`src/rtl/ntt_result_drain.sv`:
```
// ntt_result_drain
// Captures one frame of P_LANES parallel NTT result lanes on a valid/ready
// handshake and drains it onto a P_OUT_LANES-wide bus over P_BEATS beats.
// A new frame can be accepted in the same cycle the last beat of the
// previous one is taken, so back-to-back frames stream without a bubble.
//
// Ports:
//   clk, rst        clock, asynchronous active-high reset
//   in_valid/ready  input frame handshake; in_data holds P_LANES lanes,
//                   lane 0 at the LSBs
//   out_valid/ready output beat handshake; out_data holds lanes
//                   out_beat*P_OUT_LANES upward, lowest lane at the LSBs
//   out_beat        index of the current beat
//   out_last        current beat is the final one of the frame
//   frame_cnt       frames fully drained, wraps modulo 2^P_CNT_W
module ntt_result_drain #(
    parameter int P_WIDTH     = 64,
    parameter int P_LANES     = 16,
    parameter int P_OUT_LANES = 4,
    parameter int P_CNT_W     = 16,
    localparam int P_BEATS    = P_LANES / P_OUT_LANES,
    localparam int BEAT_W     = (P_BEATS > 1) ? $clog2(P_BEATS) : 1
) (
    input  logic                           clk,
    input  logic                           rst,
    input  logic                           in_valid,
    output logic                           in_ready,
    input  logic [P_LANES*P_WIDTH-1:0]     in_data,
    output logic                           out_valid,
    input  logic                           out_ready,
    output logic [P_OUT_LANES*P_WIDTH-1:0] out_data,
    output logic [BEAT_W-1:0]              out_beat,
    output logic                           out_last,
    output logic [P_CNT_W-1:0]             frame_cnt
);

    localparam int OUT_W = P_OUT_LANES * P_WIDTH;
    localparam logic [BEAT_W-1:0] LAST_BEAT = BEAT_W'(P_BEATS - 1);

    typedef enum logic {IDLE, DRAIN} state_t;

    state_t                     state_reg;
    logic [P_LANES*P_WIDTH-1:0] frame_reg;
    logic [BEAT_W-1:0]          beat_reg;
    logic [P_CNT_W-1:0]         frame_cnt_reg;

    logic [OUT_W-1:0] beat_data [P_BEATS];
    logic             is_last;
    logic             out_fire;
    logic             in_fire;

    // Fixed slices of the buffer, one per beat, so the output mux is a
    // plain array select indexed by the beat counter.
    generate
        for (genvar gi = 0; gi < P_BEATS; gi++) begin : g_beat
            assign beat_data[gi] = frame_reg[gi*OUT_W +: OUT_W];
        end
    endgenerate

    assign out_valid = (state_reg == DRAIN);
    assign is_last   = (beat_reg == LAST_BEAT);
    assign out_last  = out_valid & is_last;
    assign out_fire  = out_valid & out_ready;
    // The combinational path from out_ready lets the next frame load in the
    // cycle the last beat leaves, which is what keeps the stream gapless.
    assign in_ready  = (state_reg == IDLE) | (out_fire & is_last);
    assign in_fire   = in_valid & in_ready;
    assign out_data  = out_valid ? beat_data[beat_reg] : '0;
    assign out_beat  = beat_reg;
    assign frame_cnt = frame_cnt_reg;

    always_ff @(posedge clk or posedge rst) begin
        if (rst) begin
            state_reg     <= IDLE;
            frame_reg     <= '0;
            beat_reg      <= '0;
            frame_cnt_reg <= '0;
        end else begin
            case (state_reg)
                IDLE: begin
                    if (in_fire) begin
                        frame_reg <= in_data;
                        beat_reg  <= '0;
                        state_reg <= DRAIN;
                    end
                end
                DRAIN: begin
                    if (out_fire) begin
                        if (is_last) begin
                            frame_cnt_reg <= frame_cnt_reg + P_CNT_W'(1);
                            beat_reg      <= '0;
                            if (in_fire) begin
                                frame_reg <= in_data;
                            end else begin
                                state_reg <= IDLE;
                            end
                        end else begin
                            beat_reg <= beat_reg + BEAT_W'(1);
                        end
                    end
                end
                default: state_reg <= IDLE;
            endcase
        end
    end

endmodule

```
`config.mk`:
```
export PLATFORM = asap7
export DESIGN_NAME = ntt_result_drain
export DESIGN_NICKNAME = d
export VERILOG_FILES = /design/src/rtl/ntt_result_drain.sv
export SDC_FILE = /design/constraint.sdc
export NUM_CORES = 2
export LEC_CHECK = 0
export ABC_AREA = 0
export BUFFER_PORTS_ARGS = -buffer_cell BUFx2_ASAP7_75t_R
export CORE_AREA = 1 1 43.2 43.4
export CORNER = BC
export DETAILED_ROUTE_END_ITERATION = 12
export DIE_AREA = 0 0 44.2 44.4
export PLACE_DENSITY = 0.76
export REMOVE_ABC_BUFFERS = 1
export SYNTH_ARGS = -nofsm -noshare
export SYNTH_HDL_FRONTEND = slang
export SYNTH_SLANG_ARGS = --single-unit
```
`constraint.sdc`:
```
# times in ps, capacitances in fF
create_clock -name clk -period 5680 [get_ports clk]
set_input_delay 568 -clock clk [delete_from_list [all_inputs] [get_ports clk]]
set_output_delay 568 -clock clk [all_outputs]
set_load 5 [all_outputs]
```
# Word-level counts from Yosys, hierarchy flattened
# Index checks and enable logic that the tools add are counted.
dict set report classes {
  n_addsub 2
  magnitude_cmp 1
  n_eq_ne 4
  n_mux 16
  bitwise 7
  n_reduce_logical 3
}
# cell count
set op_table {}
lappend op_table {{two-way mux 1024 bit} 3}
lappend op_table {{case mux 1024 bit (2 select lines)} 1}
lappend op_table {{two-way mux 256 bit} 3}
lappend op_table {{binary-select mux 256 bit (select 2 bit)} 1}
lappend op_table {{adder 16 x 1 -> 16 bit, second input constant} 1}
lappend op_table {{two-way mux 2 bit} 3}
lappend op_table {{AND 1 bit} 4}
lappend op_table {{inequality test 2 x 1 -> 1 bit, second input constant} 2}
lappend op_table {{case mux 2 bit (2 select lines)} 1}
lappend op_table {{AND reduction 2 bit} 2}
lappend op_table {{greater-or-equal comparator 3 bit, second input constant} 1}
lappend op_table {{two-way mux 1 bit} 3}
lappend op_table {{NOT 2 -> 3 bit} 1}
lappend op_table {{AND reduction 3 bit} 1}
lappend op_table {{adder 2 x 1 -> 2 bit, second input constant} 1}
lappend op_table {{== test 2 bit, second input constant} 1}
lappend op_table {{inequality test 2 bit, second input constant} 1}
lappend op_table {{case mux 1 bit (2 select lines)} 1}
lappend op_table {{NOT 1 bit} 1}
lappend op_table {{bitwise OR 1 bit} 1}
dict set report word_totals {
  ff_bits 1043
  inputBits 1028
  output_inout_bits 277
  elab_cells 37
}

# Logic depth before layout (Yosys ltp)
dict set report logic_depth {
  ltp_word 8
  depth_mapped 8
  depth_no_buf 4
}

# Least setup slack after synthesis
# No wires, ideal clock.
dict set report synth_path {
  path_kind {input port to output port}
  start {in out_ready}
  end {out in_ready}
  arrival_time_ps 641.0
  t_required_ps 5112.0
  slack_ps 4471.0
  path_stages 3
  n_path_buf 2
  path_cell_list {AO31x2 > BUFx3 > BUFx2}
}
dict set report synth_between {
  elab_chain_cells 3
}
# element line
set synth_lines {}
lappend synth_lines {{start, declared} 30} ;# input logic out_ready,
lappend synth_lines {{AND 1 bit} 63} ;# assign out_fire = out_valid & out_ready;
lappend synth_lines {{AND 1 bit} 66} ;# assign in_ready = (state_reg == IDLE) | (out_fire & is_last);
lappend synth_lines {{bitwise OR 1 bit} 66}
lappend synth_lines {{end, declared} 27} ;# output logic in_ready,
# Every way passes these cells.

# Final worst setup path
dict set report layout_path {
  start {reg beat_reg[0], in the netlist out_beat[0]}
  end {out out_data[131]}
}
dict set report layout_between {
  elab_chain_cells 5
}
# element line
set layout_lines {}
lappend layout_lines {{start, declared} 44} ;# logic [BEAT_W-1:0] beat_reg;
lappend layout_lines {{start signal, assigned} 98} ;# beat_reg <= beat_reg + BEAT_W'(1);
lappend layout_lines {{NOT 2 -> 3 bit (not written as such)} 68} ;# assign out_data = out_valid ? beat_data[beat_reg] : '0;
lappend layout_lines {{binary-select mux 256 bit (select 2 bit)} 68}
lappend layout_lines {{two-way mux 256 bit (not written as such) (2 in series)} 68}
lappend layout_lines {{two-way mux 256 bit} 68}
lappend layout_lines {{end, declared} 31} ;# output logic [P_OUT_LANES*P_WIDTH-1:0] out_data,
# Every way passes these cells. The select of a mux whose other input is x is not followed.

==> impl_results.md <==
- Status: finished, violations left
- Failing checks: max-slew violations
- WHS Endpoint: frame_cnt[5]
- Placed cells: 8272
- Crit path DAT: 653 ps
- Port Buf Inserts: 1304
- Relative slew slack: -0.754
- Post-DP HPWL: 16.3 mm
- Root buf cell: BUFx8
- Reg2Reg Depth: 10
- Largest register FFs: 1024
- CP Depth: 8
- Crit path time final: 1221 ps
- 1st-iter DRT viols: 1831
- Worst-margin pin slew: 561 ps
- Antenna fix cells: 0
- GRT Total Usage: 0.137
- Layout area overhead: 17.3%
- I/O pins: 1305
- CTS tree: done
- Total Power: 1.87 mW
- Final worst slack: 4459 ps
- Sequential-to-total area share from yosys stat: 0.484
- Yosys warning count: 1
- H-tree depth: 2
- PwrDens: 1950 nW/um^2
- CTS clock-pin slew for the worst setup and hold paths: 15 ps
- Max-slew violations: 515
- Reg2Reg Setup Slack: 4850 ps
- Place WS: 4459 ps
- Top-count cell post-synth: OA21x2
- MaxCap Viol Count: 0
- CTS Buffer Depth: 3
- Placer Congestion: 0.596
- Most used cell, CP: BUFx6f
- FF-to-FF Start: out_beat[0]
- CORE AREA: 1780 um^2
- Routed vias: 63400
- Post-synth cell types: 26
- Final hold vios: 0
- Async set-reset flop share out of synthesis: 1.00
- Top FF cell, synth: DFFASRHQNx1
- Syn_area_per_cell: 0.136 um^2
- Nets: 8970
- Drt via density: 7.58
- Die span in x: 44.2 um
- Overall die area: 1960 um^2
- Initial Util: 0.460
- WL per Instance: 2.81 um
- M4 routed wirelength: 4.37 mm
- Grt ovf: 0
- Hold depth: 1
- Sink Count: 1043
- Total Wirelength: 23.5 mm
- Synth Instances: 6011
- Residual DRC: 0
- Post_cts resized: 0
- Final cell count without fillers: 8373
- Worst path required time: 5112 ps
- Setup CP Type: flop to primary output
- Leakage dissipation: 438 nW
- Hold Path Class: flop to flop
- Hold_buf cts: 0
- Vias in the first global route: 56400
- Post-Syn Area: 816 um^2
- Critical path peak fanout: 125
- CTS Buf Count: 55
- Fillers: 8812
- Worst skew pair latency: 86 ps
- Synth top cells by count: OA21x2, INVx1, DFFASRHQNx1, AO21x1, NAND2x1
- Worst r2r dst: frame_reg[377]
- Die Ht: 44.4 um
- Post-CTS Setup Bufs: 0
- Num rows: 156
- Global-route wire length before repair: 33.8 mm
- Area contributors post-synth: DFFASRHQNx1, OA21x2, AO21x1
- Crit-path slowest cell: BUFx6f
- Setup crit end kind: primary output
- Worst path bufs/invs: 5
- Setup crit start kind: flop
- M3 wire length: 10.1 mm
- CP delay by family, top: buffers and inverters
- Peak supply drop: 0.000796 V
- Largest net degree at the start of global routing: 170
- Crit-path cells: BUFx6f > BUFx6f > BUFx6f > BUFx3 > NAND2x1 > OA211x2 > OA21x2 > BUFx2
- Synthesized flop and latch total: 1043
- CP peak stage delay: 71 ps
- Synth area leader: DFFASRHQNx1
- Routed M2 length: 6.98 mm
- Setup_tns: 0 ps
- Final period util: 0.215
- Hold path start: frame_cnt[5]
- DRT Pass-1 Iters: 4
- Fmax: 0.819 GHz
- Yosys top cell area share: 0.484
- Clock Skew: 10.1 ps
- Endpoints failing setup: 0
- Routed Antenna Nets: 0
- Share of layout cells above drive strength 1: 0.412
- RSZ-0062 raised after global routing: no
## where the power goes
group          switching [mW]  total [mW]  internal, mW
Clock                   0.100       0.214         0.114
Sequential             0.0734       0.570         0.497
Combinational           0.525        1.08         0.560
## worst reg2reg max path: cells and delay by family, from the launching register on
| family | cells | stage delay [ps] |
|---|---|---|
| AOI/OAI and AO/OA | 3 | 180 |
| buffers and inverters | 7 | 584 |
| DFF | 1 | 48 |
## layout make-up
type | instances | area, um^2 | area share
tie | 1043 | 45.6 | 0.0477
inverter | 1047 | 45.9 | 0.0480
clock buffer | 89 | 22.9 | 0.0239
timing repair buffer | 1373 | 104 | 0.109
clock inverter | 8 | 1.40 | 0.00146
sequential | 1043 | 395 | 0.413
tap | 391 | 11.4 | 0.0119
multi-input combinational | 3379 | 331 | 0.345
## worst max path at each step
stage | endpoint | start
after global placement | in_ready | out_ready
after floorplan | frame_reg[0] | out_beat[0]
final | out_data[131] | out_beat[0]
after detailed placement | in_ready | out_ready
after global routing | in_ready | out_ready
after CTS | in_ready | out_ready
## placed cells by master (no fill, tap or decap)
cell          instances
NAND2x1             513
INVx5                 1
BUFx8                18
INVx1              1043
OR2x2                 3
NOR2x1                2
OA21x2             1281
NOR3x1                1
CKINVDCx5p33          1
OR3x1                10
AO31x2                1
BUFx3                31
INVx4                 2
AO21x2                1
INVx3                 6
BUFx16f              56
OR4x1                 7
OR5x1                 1
OA211x2             512
TIEHIx1            1043
BUFx2              1312
AND3x1                1
CKINVDCx6p67          1
BUFx12               11
AO32x1                1
AND2x2                3
DFFASRHQNx1        1043
BUFx6f               34
AO21x1             1026
XNOR2x2              14
CKINVDCx8             1
OAI21x1               2
## per-stage QoR
stage,util,instance area [um^2],hold WS (ps)
finish,0.539,957,54.7
global placement,0.525,932,53.7
CTS,0.538,956,54.6
global route,0.539,957,56.1
detailed placement,0.525,932,54.1
floorplan,-,818,52.3
## per-layer routing
metal | vias to the layer above | share of wire | track usage
M1 | 22700 | - | -
M2 | 34200 | 0.30 | 0.299
M3 | 5589 | 0.43 | 0.246
M4 | 946 | 0.19 | 0.0763
M5 | 22 | 0.085 | 0.0664
M6 | 0 | 0.00047 | 0
M7 | - | 0 | 0
## cell families after synthesis
group / after synthesis / synth area share
simple gates: 541 / 0.0582
compound gates: 2824 / 0.344
flops: 1043 / 0.484
xor+xnor: 14 / 0.00275
other cells: 1 / 0.0000536
buf+inv: 1588 / 0.111
Note: power is estimated with default switching activity, not from simulation.
